$ cat config.mk
export PLATFORM = asap7
export DESIGN_NAME = core_mem_arbiter
export DESIGN_NICKNAME = d
export VERILOG_FILES = /design/src/rtl/core_mem_arbiter.sv
export SDC_FILE = /design/constraint.sdc
export NUM_CORES = 1
export LEC_CHECK = 0
export BUFFER_PORTS_ARGS = -buffer_cell BUFx2_ASAP7_75t_R
export CORE_ASPECT_RATIO = 0.7
export CORE_UTILIZATION = 50
export CORNER = TC
export DETAILED_ROUTE_END_ITERATION = 8
export GPL_TIMING_DRIVEN = 0
export PLACE_DENSITY = 0.87
export SYNTH_ARGS = -nofsm -noshare
export SYNTH_HDL_FRONTEND = slang
export SYNTH_SLANG_ARGS = --single-unit
$ cat constraint.sdc
# times in ps, capacitances in fF
create_clock -name clk -period 560 [get_ports clk]
set_clock_uncertainty 20 [all_clocks]
set_input_delay 28 -clock clk [delete_from_list [all_inputs] [get_ports clk]]
set_output_delay 28 -clock clk [all_outputs]
set_load 2 [all_outputs]
$ cat src/rtl/core_mem_arbiter.sv
`default_nettype none
// ============================================================================
//  Module   : core_mem_arbiter
//  Purpose  : Shares one memory port between the instruction-fetch requester
//             and the load/store requester. One transaction is in flight at a
//             time; data wins ties unless fetch has been starved too long.
//  Revision : 1.0 - initial release
// ============================================================================
module core_mem_arbiter #(
    parameter int ADDR_W      = 32,
    parameter int DATA_W      = 32,
    parameter int MAX_D_BURST = 4
) (
    input  logic                clk,
    input  logic                rst_n,
    // instruction-fetch requester
    input  logic                if_req,
    input  logic [ADDR_W-1:0]   if_addr,
    output logic [DATA_W-1:0]   if_rdata,
    output logic                if_ack,
    // load/store requester
    input  logic                d_req,
    input  logic                d_we,
    input  logic [ADDR_W-1:0]   d_addr,
    input  logic [DATA_W-1:0]   d_wdata,
    input  logic [DATA_W/8-1:0] d_wstrb,
    output logic [DATA_W-1:0]   d_rdata,
    output logic                d_ack,
    // shared memory port
    output logic                mem_req,
    output logic                mem_we,
    output logic [ADDR_W-1:0]   mem_addr,
    output logic [DATA_W-1:0]   mem_wdata,
    output logic [DATA_W/8-1:0] mem_wstrb,
    input  logic [DATA_W-1:0]   mem_rdata,
    input  logic                mem_ack,
    // debug status
    output logic                grant_d
);

    localparam int         C_STRB_W    = DATA_W / 8;
    localparam logic [3:0] C_MAX_BURST = 4'(MAX_D_BURST);

    localparam logic [1:0] S_IDLE   = 2'd0;
    localparam logic [1:0] S_BUSY_I = 2'd1;
    localparam logic [1:0] S_BUSY_D = 2'd2;

    logic [1:0]          state_q, state_d;
    logic                take_i, take_d;
    logic                mem_req_q, mem_we_q, grant_d_q;
    logic [ADDR_W-1:0]   mem_addr_q;
    logic [DATA_W-1:0]   mem_wdata_q;
    logic [C_STRB_W-1:0] mem_wstrb_q;
    logic [3:0]          starve_q, starve_d;

    // State register; reset abandons any in-flight transaction
    always_ff @(posedge clk or negedge rst_n) begin
        if (!rst_n) begin
            state_q <= S_IDLE;
        end else begin
            state_q <= state_d;
        end
    end

    // Next-state and arbitration: data wins ties until fetch has waited
    // MAX_D_BURST consecutive data grants
    always_comb begin
        state_d = state_q;
        take_i  = 1'b0;
        take_d  = 1'b0;
        case (state_q)
            S_IDLE: begin
                if (d_req && !(if_req && (starve_q == C_MAX_BURST))) begin
                    take_d  = 1'b1;
                    state_d = S_BUSY_D;
                end else if (if_req) begin
                    take_i  = 1'b1;
                    state_d = S_BUSY_I;
                end
            end
            S_BUSY_I, S_BUSY_D: begin
                if (mem_ack) begin
                    state_d = S_IDLE;
                end
            end
            default: state_d = S_IDLE;
        endcase
    end

    // Completion routing: ack and read data go only to the granted side,
    // and rdata reads as zero whenever that side's ack is low
    always_comb begin
        if_ack   = 1'b0;
        d_ack    = 1'b0;
        if_rdata = '0;
        d_rdata  = '0;
        if (mem_ack && (state_q == S_BUSY_I)) begin
            if_ack   = 1'b1;
            if_rdata = mem_rdata;
        end
        if (mem_ack && (state_q == S_BUSY_D)) begin
            d_ack   = 1'b1;
            d_rdata = mem_rdata;
        end
    end

    // Starvation counter next value: counts data grants that bypassed a
    // waiting fetch, saturating at the burst limit
    always_comb begin
        starve_d = starve_q;
        if (take_i) begin
            starve_d = 4'd0;
        end else if (take_d) begin
            if (!if_req) begin
                starve_d = 4'd0;
            end else if (starve_q != C_MAX_BURST) begin
                starve_d = starve_q + 4'd1;
            end
        end
    end

    // Starvation counter register
    always_ff @(posedge clk or negedge rst_n) begin
        if (!rst_n) begin
            starve_q <= 4'd0;
        end else begin
            starve_q <= starve_d;
        end
    end

    // Memory-port registers: latch the winner on the grant edge, hold while
    // busy, drop the request on the edge after mem_ack
    always_ff @(posedge clk or negedge rst_n) begin
        if (!rst_n) begin
            mem_req_q   <= 1'b0;
            mem_we_q    <= 1'b0;
            mem_addr_q  <= '0;
            mem_wdata_q <= '0;
            mem_wstrb_q <= '0;
            grant_d_q   <= 1'b0;
        end else if (take_i) begin
            mem_req_q   <= 1'b1;
            mem_we_q    <= 1'b0;
            mem_addr_q  <= if_addr;
            mem_wdata_q <= '0;
            mem_wstrb_q <= '0;
            grant_d_q   <= 1'b0;
        end else if (take_d) begin
            mem_req_q   <= 1'b1;
            mem_we_q    <= d_we;
            mem_addr_q  <= d_addr;
            mem_wdata_q <= d_wdata;
            mem_wstrb_q <= d_wstrb;
            grant_d_q   <= 1'b1;
        end else if ((state_q != S_IDLE) && mem_ack) begin
            mem_req_q   <= 1'b0;
            mem_we_q    <= 1'b0;
        end
    end

    assign mem_req   = mem_req_q;
    assign mem_we    = mem_we_q;
    assign mem_addr  = mem_addr_q;
    assign mem_wdata = mem_wdata_q;
    assign mem_wstrb = mem_wstrb_q;
    assign grant_d   = grant_d_q;

endmodule
`default_nettype wire

==> metrics.txt, run 1 <==
Worst Path Arrival=308 ps; Final Power=1.03 mW; Hold EP=mem_wdata[23]; RSZ-0062 raised after global routing=false; chip height=11.3 µm; die area=172 µm²; Slew @ Worst Pin=71.0 ps; Post-Syn Area=61.4 µm²; core area=121 µm²; Vias/cell=6.38; status=finished clean; Pre-antenna DRT Iters=4; final number of setup-violating endpoints=0; Async SR Flop Fraction=100%; Clk Latency, worst-skew pair=63 ps; most frequent cell after synthesis=INVx1; #FFs+latches synth=77; pin count of the biggest net entering global routing=26; DP HPWL=1480 µm; CP Capture Type=primary output; cell mode on critical path=BUFx2; Reg clk slew, reported paths=23 ps; Num CTS Buffers=9; Crit Path Category=reg2out; Root Buffer=BUFx4; io pins=275; Fillers=482; H-Tree Depth=3; Mapped Cells=456; GRT Util Overall=15.3%; complex-gate fraction of the synthesized area=15.0%; clock buffer depth=2; TritonCTS clock tree=built; family with the most delay on the worst path=buffers and inverters; Req. time, crit path=512 ps; highest clock rate=2810 MHz; number of gates resized after cts=0; final worst-path setup slack=204 ps; relative slew slack=77.8%; Hold Path Depth=4; utilization after layout=84.9%; PwrDens=10000 nW/µm²; RR Startpoint=state_q[0]; most used flip-flop cell after synthesis=DFFASRHQNx1; Post-synth top cells=INVx1 (79), DFFASRHQNx1 (77), AND2x2 (67), AO32x1 (40), NAND2x1 (37); Netlist cell types=23; Placer Congestion=0.587; CP peak stage delay=79 ps; Hold Startpoint=d_wdata[23]; VDD IR-drop max=3.11 mV; Leak=83.9 nW; adder-cell share of the synthesized area=0%; largest family of logic cells by synthesized area=simple AND/OR/NAND/NOR gates; total of max-cap violations=0; average routed wire per standard cell=2.01 µm; r2r worst-path depth=7; Post-Route Setup TNS=0 ps; Via Count=6854; Final ANT Viol Nets=0; Hold Vio Cnt, Final=0; n_diodes=0; total grt overflow=0; reg2reg setup slack=228 ps; share of cells above drive strength 1=64.5%; IO Port Bufs=274; minimum clock period=356 ps; simple-gate share of the synthesized area=26.6%; Post-route DRC=0; FF-to-FF End=mem_wdata[9]; largest area contributor in the netlist=DFFASRHQNx1; cell chain of the critical path=INVx1 > AND3x1 > BUFx2 > AND2x2 > BUFx2; Worst Path Max Fanout=10; dpl cells=877; Hold WC Path Type=in2reg; share of the synthesized area in the top cell type=47.6%; Final Cycle Share=63.5%; Setup WS pre-CTS=253 ps; Syn-to-layout area delta=67.3%; part of the Yosys area used for sequential elements=47.6%; ranking of synthesized cells by area=DFFASRHQNx1 (48%), AND2x2 (9.5%), AO32x1 (7.6%); fin. max-slew vios=0; Crit path buffers/inverters=3; slowest CP cell=DFFASRHQNx1; Final nets=1141; final cell count without fillers=1075; Die Span X=15.2 µm; average size of a mapped cell=0.135 µm²; Syn. warnings=1; Total Wirelength=2160 µm; CTS sink cnt=77; initial DRC count=220; Starting Density=50.7%; post-synthesis xor/xnor area fraction=0%; number of global-route vias before repair=6771; CP startpoint kind=flip-flop; first-pass GRT wire length=3320 µm; Std-Cell Rows=34
-- how the worst max path moves through the flow --
stage                     startpoint       endpoint  slack (ps)  depth (start not counted)
after floorplan           state_q[0]   mem_wdata[0]         285                          6
after global placement    state_q[0]  mem_wdata[17]         257                          6
after detailed placement  state_q[0]  mem_wdata[14]         253                          6
after CTS                 state_q[1]    d_rdata[12]         206                          5
after global routing      state_q[1]    d_rdata[12]         196                          5
final                     state_q[1]    d_rdata[12]         204                          5
-- where the power goes --
part / internal, mW / switching, mW
clock network: 0.0560 / 0.0562
registers: 0.270 / 0.0425
logic: 0.316 / 0.288
-- cell families (layout without fill, tap and decap cells) --
group / after synthesis / after routing
buffers and inverters: 118 / 593
other: 1 / 77
AOI/OAI and AO/OA: 80 / 80
DFF: 77 / 77
and+or+nand+nor: 180 / 180
-- timing repair --
action | CTS | global route
setup buffers | 0 | 0
endpoints found under the hold margin | 133 | 2
hold buffers | 180 | 3
-- per-layer routing --
layer / wire (µm) / up-vias / global-route usage [%]
M1: - / 2541 / -
M3: 1060 / 744 / 32.6
M5: 128 / 0 / 5.53
M2: 611 / 3422 / 30.4
M7: 0 / - / 0
M4: 362 / 147 / 6.21
M6: 0 / 0 / 0
-- worst register-to-register path: stages, from the launching register on --
cell and delay, ps:
DFFASRHQNx1 83, NAND2x1 51, AO21x1 30, BUFx6f 21, BUFx3 28, BUFx3 32
AO32x1 31, BUFx2 20
-- sequential cells by signal, indices dropped and copies added, names as in the netlist --
register and count:
grant_d 1, mem_addr 32, mem_req 1, mem_wdata 32, mem_we 1, mem_wstrb 4, starve_q 4, state_q 2
-- final cells by class --
type | count | area (µm²) | area share (%)
Timing Repair Buffer | 460 | 34.2 | 33.3
Inverter | 80 | 3.51 | 3.42
Clock inverter | 2 | 0.175 | 0.170
Clock buffer | 13 | 1.65 | 1.60
Tap cell | 68 | 1.98 | 1.93
Tie cell | 77 | 3.37 | 3.28
Buffer | 38 | 3.12 | 3.04
Multi-Input combinational cell | 260 | 25.5 | 24.9
Sequential cell | 77 | 29.2 | 28.4
-- through the flow --
step	instance area (µm²)	hold WS, ps
2_1_floorplan	64.7	-13.2
3_3_place_gp	86.7	31.0
3_5_place_dp	87.5	19.8
4_1_cts	102	-4.06
5_1_grt	103	0.755
6_report	103	3.33
-- layout by cell type, fill, tap and decap left out, drive strengths merged --
master and instances:
AND2 67, AND3 4, AND4 2, AND5 1
AO21 5, AO32 40, BUF 511, DFFASRHQN 77
INV 82, NAND2 37, OA21 1, OA211 32
OA22 1, OAI21 1, OR2 34, OR3 2
OR4 32, OR5 1, TIEHI 77
Note: power is estimated with default switching activity, not from simulation.
==> run 2: changes to the inputs <==
--- a/config.mk
+++ b/config.mk
@@ -5,13 +5,14 @@
 export SDC_FILE = /design/constraint.sdc
 export NUM_CORES = 1
 export LEC_CHECK = 0
+export ABC_AREA = 1
 export BUFFER_PORTS_ARGS = -buffer_cell BUFx2_ASAP7_75t_R
 export CORE_ASPECT_RATIO = 0.7
-export CORE_UTILIZATION = 50
+export CORE_UTILIZATION = 43
 export CORNER = TC
 export DETAILED_ROUTE_END_ITERATION = 8
 export GPL_TIMING_DRIVEN = 0
-export PLACE_DENSITY = 0.87
+export PLACE_DENSITY = 0.78
 export SYNTH_ARGS = -nofsm -noshare
 export SYNTH_HDL_FRONTEND = slang
 export SYNTH_SLANG_ARGS = --single-unit
==> constraint.sdc (replaced) <==
# times in ps, capacitances in fF
create_clock -name clk -period 296 [get_ports clk]
set_clock_uncertainty 20 [all_clocks]
set_input_delay 14.8 -clock clk [delete_from_list [all_inputs] [get_ports clk]]
set_output_delay 14.8 -clock clk [all_outputs]
set_load 2 [all_outputs]
==> run 2 against run 1 <==
The run now ends with negative setup slack unresolved. Sequential share of layout area shrank 5.6 points. Final cell count grew 25%. Worst setup slack got worse by 210 ps. Final area increased by 25%. Die area increased by 21%. Sequential power is 94% higher. Combinational power up 120%. Largest cell class unchanged.
==> metrics.txt, run 2 <==
largest area contributor in the netlist=DFFASRHQNx1; chip height=12.4 µm (+9.6%); Final Cycle Share=101%; IO Port Bufs=273 (-0.36%); fin. max-slew vios=0 (unchanged); VDD IR-drop max=6.92 mV (+120%); Pint=1.24 mW (+93%); CP startpoint kind=flip-flop; Total Wirelength=2780 µm (+29%); r2r worst-path depth=7 (unchanged); RSZ-0062 raised after global routing=true; commonest non-fill, non-tap cell in the layout=BUFx2; Switch Pwr=0.892 mW (+130%); cell chain of the critical path=BUFx3 > NAND2x2 > NOR2x2 > BUFx6f > AND2x2 > BUFx3; WL M2=857 µm (+40%); most used flip-flop cell after synthesis=DFFASRHQNx1; share of cells above drive strength 1=64.2% (-0.40 points); failing checks=negative setup slack; clock power share=9.9% (-1.0 points); Crit Path Category=reg2out; Root Buffer=BUFx4; pin count of the biggest net entering global routing=31 (+19%); Leak=111 nW (+32%); average size of a mapped cell=0.134 µm² (-0.40%); final number of setup-violating endpoints=23 (+23); Mapped Cells=491 (+7.7%); WL M3=1430 µm (+35%); Syn-to-layout area delta=94.4%; Starting Density=43.5% (-7.2 points); Crit path buffers/inverters=3 (unchanged); RR Startpoint=starve_q[3]; share of the synthesized area in the top cell type=44.3% (-3.2 points); reg2reg setup slack=-3 ps (-231 ps); Worst Path Max Fanout=10 (unchanged); hold slack=1.74 ps (-1.59 ps); Vias/cell=6.09 (-4.5%); Comb pwr share=61.8% (+3.0 points); commonest non-fill, non-tap cells in the layout=BUFx2 (622), INVx1 (113), DFFASRHQNx1 (77), TIEHIx1 (77), AOI21x1 (66); Num CTS Buffers=9 (unchanged); Async SR Flop Fraction=100% (unchanged); initial DRC count=101 (-54%); io pins=275 (unchanged); Post-Syn Area=65.8 µm² (+7.2%); Via Count=8206 (+20%); Sequential Power Share=28.4% (-1.9 points); highest clock rate=3340 MHz; GRT Util Overall=12.1% (-3.2 points); relative slew slack=58.6% (-19 points); clock buffer depth=2 (unchanged); Die Span X=16.8 µm (+10%); n_diodes=0 (unchanged); slowest CP cell=DFFASRHQNx1; Crit. path cell count=6 (+1); switching part of the total=41.8% (+4.2 points); Req. time, crit path=261 ps (-251 ps); PwrDens=16700 nW/µm² (+66%); Clk Latency, worst-skew pair=63 ps (about the same); FF-to-FF End=mem_addr[20]; total of max-cap violations=0 (unchanged); minimum clock period=299 ps; Final nets=1405 (+23%); DP HPWL=1430 µm (-3.6%); Post-Route Setup TNS=-44.5 ps (-44.5 ps); Post-route DRC=0 (unchanged); Reg clk slew, reported paths=24 ps (about the same); final worst-path setup slack=-3.30 ps (-207 ps); Hold Vio Cnt, Final=0 (unchanged); crit path capture=d_rdata[26]; most frequent cell after synthesis=INVx1; #FFs+latches synth=77 (unchanged); CP Capture Type=primary output; Slew @ Worst Pin=132 ps (+61.4 ps); part of the Yosys area used for sequential elements=44.3% (-3.2 points); Final ANT Viol Nets=0 (unchanged); die area=207 µm² (+21%); total grt overflow=0 (unchanged); status=finished, violations left; Setup WS pre-CTS=-5.97 ps (-259 ps); TritonCTS clock tree=built; Placer Congestion=0.544 (-7.3%); number of global-route vias before repair=6669 (-1.5%); Worst Path Arrival=265 ps (-43 ps); Syn. warnings=1 (unchanged); CTS sink cnt=77 (unchanged); family with the most delay on the worst path=buffers and inverters; H-Tree Depth=3 (unchanged); average routed wire per standard cell=2.06 µm (+2.8%); Std-Cell Rows=38 (+12%); Post-synth top cells=INVx1 (114), DFFASRHQNx1 (77), AOI21x1 (66), AND2x2 (65), NAND2x1 (40); Pre-antenna DRT Iters=4 (unchanged); first-pass GRT wire length=3230 µm (-2.8%); core area=151 µm² (+25%); ranking of synthesized cells by area=DFFASRHQNx1 (44%), AOI21x1 (12%), AND2x2 (8.6%); Hold WC Path Type=in2reg; Netlist cell types=27 (+17%); M4 Wirelength=339 µm (-6.4%); CP peak stage delay=64 ps (-15 ps); CP startpoint=state_q[0]; cell mode on critical path=BUFx3
==> run 2: cell types whose count changed in the layout (fill, tap and decap cells not counted), moves of 34 or more <==
cell / before / now
AO32x1: 40 / 0
AOI21x1: 0 / 66
BUFx3: 4 / 57
OAI22x1: 0 / 36
BUFx2: 487 / 622
OR2x2: 34 / 0
INVx1: 79 / 113
==> run 2: worst min path at each step <==
stage / endpoint / cells after the start / slack (ps) / startpoint
floorplan: grant_d / 0 / -26 / rst_n
global placement: mem_wdata[12] / 3 / 15 / d_wdata[12]
detailed placement: mem_wdata[7] / 1 / 10 / rst_n
CTS: mem_addr[29] / 3 / -52 / d_addr[29]
global route: mem_addr[0] / 6 / 0.3 / if_addr[0]
finish: mem_addr[0] / 6 / 2 / if_addr[0]
==> run 2: repair_timing <==
| action | in CTS | in global routing |
|---|---|---|
| resized for setup | 45 | 77 |
| gates cloned | 2 | 2 |
| setup buffers | 7 | 10 |
| pin swaps | 1 | 9 |
| hold buffers | 189 | 204 |
| hold endpoints to repair | 122 | 58 |
| setup endpoints to repair | 97 | 90 |
==> run 2: power by group through the flow <==
stage	combinational, mW	clock (mW)	sequential, mW
floorplan	0.736	0	0.594
global placement	1.03	0	0.605
detailed placement	1.03	0	0.606
CTS	1.16	0.211	0.594
global route	1.37	0.219	0.612
finish	1.32	0.210	0.605
==> run 2: layer usage <==
layer	vias to the layer above	GRT usage (%)	share of wire [%]
M2	4324	24.6	31
M7	-	0	0
M4	150	6.01	12
M6	0	0	0
M5	0	4.78	5.7
M3	741	24.0	51
M1	2991	-	-
==> run 2: kinds of logic after synthesis <==
group	synth area share [%]
simple gates	20.9
buf+inv	12.8
compound gates	21.9
flops	44.3
other cells	0.0664
==> run 2: tightest hold or removal path, stage by stage <==
cell,delay (ps)
BUFx2,15
BUFx2,17
BUFx2,17
NAND2x1,11
BUFx2,19
AOI21x1,8
==> run 2: layout make-up <==
| type | count | area [µm²] |
|---|---|---|
| multi-input combinational | 266 | 29.2 |
| tap | 76 | 2.22 |
| timing repair buffer | 689 | 53.0 |
| fill | 531 | 23.3 |
| tie | 77 | 3.37 |
| clock buffer | 14 | 1.62 |
| buffer | 31 | 4.05 |
| sequential | 77 | 29.2 |
| clock inverter | 2 | 0.175 |
| inverter | 116 | 5.13 |
==> run 2: stage by stage <==
| stage | util [%] | std cells | cell area, µm² | power [mW] |
|---|---|---|---|---|
| floorplan | - | 567 | 69.2 | 1.33 |
| global placement | 60.3 | 916 | 91.3 | 1.63 |
| detailed placement | 60.8 | 918 | 91.9 | 1.64 |
| CTS | 72.4 | 1132 | 110 | 1.97 |
| global route | 84.6 | 1348 | 128 | 2.20 |
| finish | 84.6 | 1348 | 128 | 2.13 |
==> run 3: changes to the inputs <==
--- a/config.mk
+++ b/config.mk
@@ -13,6 +13,7 @@
 export DETAILED_ROUTE_END_ITERATION = 8
 export GPL_TIMING_DRIVEN = 0
 export PLACE_DENSITY = 0.78
+export SETUP_SLACK_MARGIN = 5.0
 export SYNTH_ARGS = -nofsm -noshare
 export SYNTH_HDL_FRONTEND = slang
 export SYNTH_SLANG_ARGS = --single-unit
==> run 3 against run 2 <==
The run still ends with negative setup slack unresolved. Worst setup slack worse by 1.7 ps. Final cell count up 0.37%. Combinational power about the same. Wire length up 2.4%. Clock power about the same. Final area up 0.99%. First-iteration DRC count up 98%. Critical endpoint is now d_rdata[23].
==> metrics.txt, run 3 (synthesized netlist as in run 2, its figures left out) <==
Total Wirelength=2850 µm (+2.4%); Setup WS pre-CTS=-5.97 ps (unchanged); IO Port Bufs=273 (unchanged); io pins=275 (unchanged); share of cells above drive strength 1=64.3% (+0.14 points); dpl cells=918 (unchanged); Starting Density=43.5% (unchanged); commonest non-fill, non-tap cells in the layout=BUFx2 (622), INVx1 (113), DFFASRHQNx1 (77), TIEHIx1 (77), AOI21x1 (66); DP HPWL=1430 µm (unchanged); Root Buffer=BUFx4; Leak=114 nW (+2.7%); Num CTS Buffers=9 (unchanged); pin count of the biggest net entering global routing=31 (unchanged); total of max-cap violations=0 (unchanged); Hold WC Path Type=in2reg; first-pass GRT wire length=3270 µm (+1.3%); clock buffer depth=2 (unchanged); final cell count without fillers=1353 (+0.37%); CP startpoint kind=flip-flop; Placer Congestion=0.544 (unchanged); n_diodes=0 (unchanged); cell chain of the critical path=BUFx3 > NAND2x2 > NOR2x2 > BUFx6f > AND2x2 > BUFx6f; TritonCTS clock tree=built; Std-Cell Rows=38 (unchanged); Final ANT Viol Nets=0 (unchanged); highest clock rate=3320 MHz (-0.58%); Via Count=8231 (+0.30%); Req. time, crit path=261 ps (about the same); cell mode on critical path=BUFx6f; relative slew slack=69.0% (+10 points); Vias/cell=6.08 (about the same); PwrDens=16800 nW/µm² (+0.77%); commonest non-fill, non-tap cell in the layout=BUFx2; Final Cycle Share=102% (+0.59 points); slowest CP cell=DFFASRHQNx1; number of global-route vias before repair=6768 (+1.5%); Worst Path Max Fanout=5 (-5); Slew @ Worst Pin=99.3 ps (-33.2 ps); Worst Path Arrival=266 ps (+2 ps); chip height=12.4 µm (unchanged); core area=151 µm² (unchanged); Syn-to-layout area delta=96.3%; average routed wire per standard cell=2.11 µm (+2.0%); Clk Latency, worst-skew pair=64 ps (about the same); failing checks=negative setup slack; Hold Vio Cnt, Final=0 (unchanged); H-Tree Depth=3 (unchanged); Reg clk slew, reported paths=24 ps (about the same); CP Capture Type=primary output; Post-route DRC=0 (unchanged); Pre-antenna DRT Iters=4 (unchanged); CTS sink cnt=77 (unchanged); Final nets=1410 (+0.36%); Crit Path Category=reg2out; CP peak stage delay=63 ps (about the same); initial DRC count=200 (+98%); status=finished, violations left; final worst-path setup slack=-5.03 ps (-1.73 ps); total grt overflow=0 (unchanged); RSZ-0062 raised after global routing=true; die area=207 µm² (unchanged); minimum clock period=301 ps (+1.73 ps); VDD IR-drop max=7.29 mV (+5.5%); fin. max-slew vios=0 (unchanged); GRT Util Overall=12.2% (+0.19 points); Die Span X=16.8 µm (unchanged); final number of setup-violating endpoints=22 (-4.3%)
run 3: path summary, 6_finish.rpt:
check	from	endpoint	slack, ps	cells after the start
min in group asynchronous	rst_n	mem_wdata[13]	15	6
min	if_addr[0]	mem_addr[0]	3	6
max	state_q[0]	d_rdata[23]	-5	6
max reg2reg	state_q[1]	mem_addr[18]	8	8
max in group asynchronous	rst_n	state_q[1]	124	8
min reg2reg	mem_wdata[16]	mem_wdata[16]	38	1
run 3: metal layers:
metal / vias to the layer above / wire [µm] / GRT usage [%]
M2: 4233 / 835 / 24.9
M4: 157 / 401 / 5.91
M1: 3003 / - / -
M7: - / 0 / 0
M6: 0 / 0 / 0
M5: 0 / 156 / 4.88
M3: 838 / 1460 / 24.6
run 3: timing repair:
item / in CTS / in global routing
endpoints found under the setup margin: 106 / 119
setup buffers: 8 / 10
resized for setup: 49 / 95
pin swaps: 6 / 13
hold endpoints to repair: 122 / 59
cloned: 2 / 10
hold buffers: 190 / 199
run 3: layout make-up:
class / instances / area [µm²]
fill: 487 / 22.0
clock buffer: 14 / 1.62
multi-input combinational: 268 / 29.8
inverter: 116 / 5.13
buffer: 31 / 4.05
timing repair buffer: 692 / 53.7
tie: 77 / 3.37
clock inverter: 2 / 0.175
sequential: 77 / 29.2
tap: 76 / 2.22
run 3: power by group:
part / switching (mW) / internal (mW) / leakage, nW / total (mW)
combinational: 0.698 / 0.657 / 98.4 / 1.35
clock: 0.111 / 0.101 / 2.20 / 0.212
sequential: 0.102 / 0.503 / 13.3 / 0.605
run 3: critical path: cells and delay by family, from the launching register on:
family / cells / cell delay (ps)
buffers and inverters: 3 / 73
AND/OR/NAND/NOR: 3 / 64
flip-flops: 1 / 63
run 3: per-stage QoR:
step	instance area [µm²]	util (%)	setup TNS, ps	hold slack (ps)	total power [mW]
after global placement	91.3	60.3	-27.1	15.5	1.63
after floorplan	69.2	-	0	-26.4	1.33
after detailed placement	91.9	60.8	-98.4	10.1	1.64
after global routing	129	85.5	-541	0.249	2.23
final	129	85.5	-51.7	2.86	2.17
after CTS	110	72.7	-73.4	-51.9	1.98
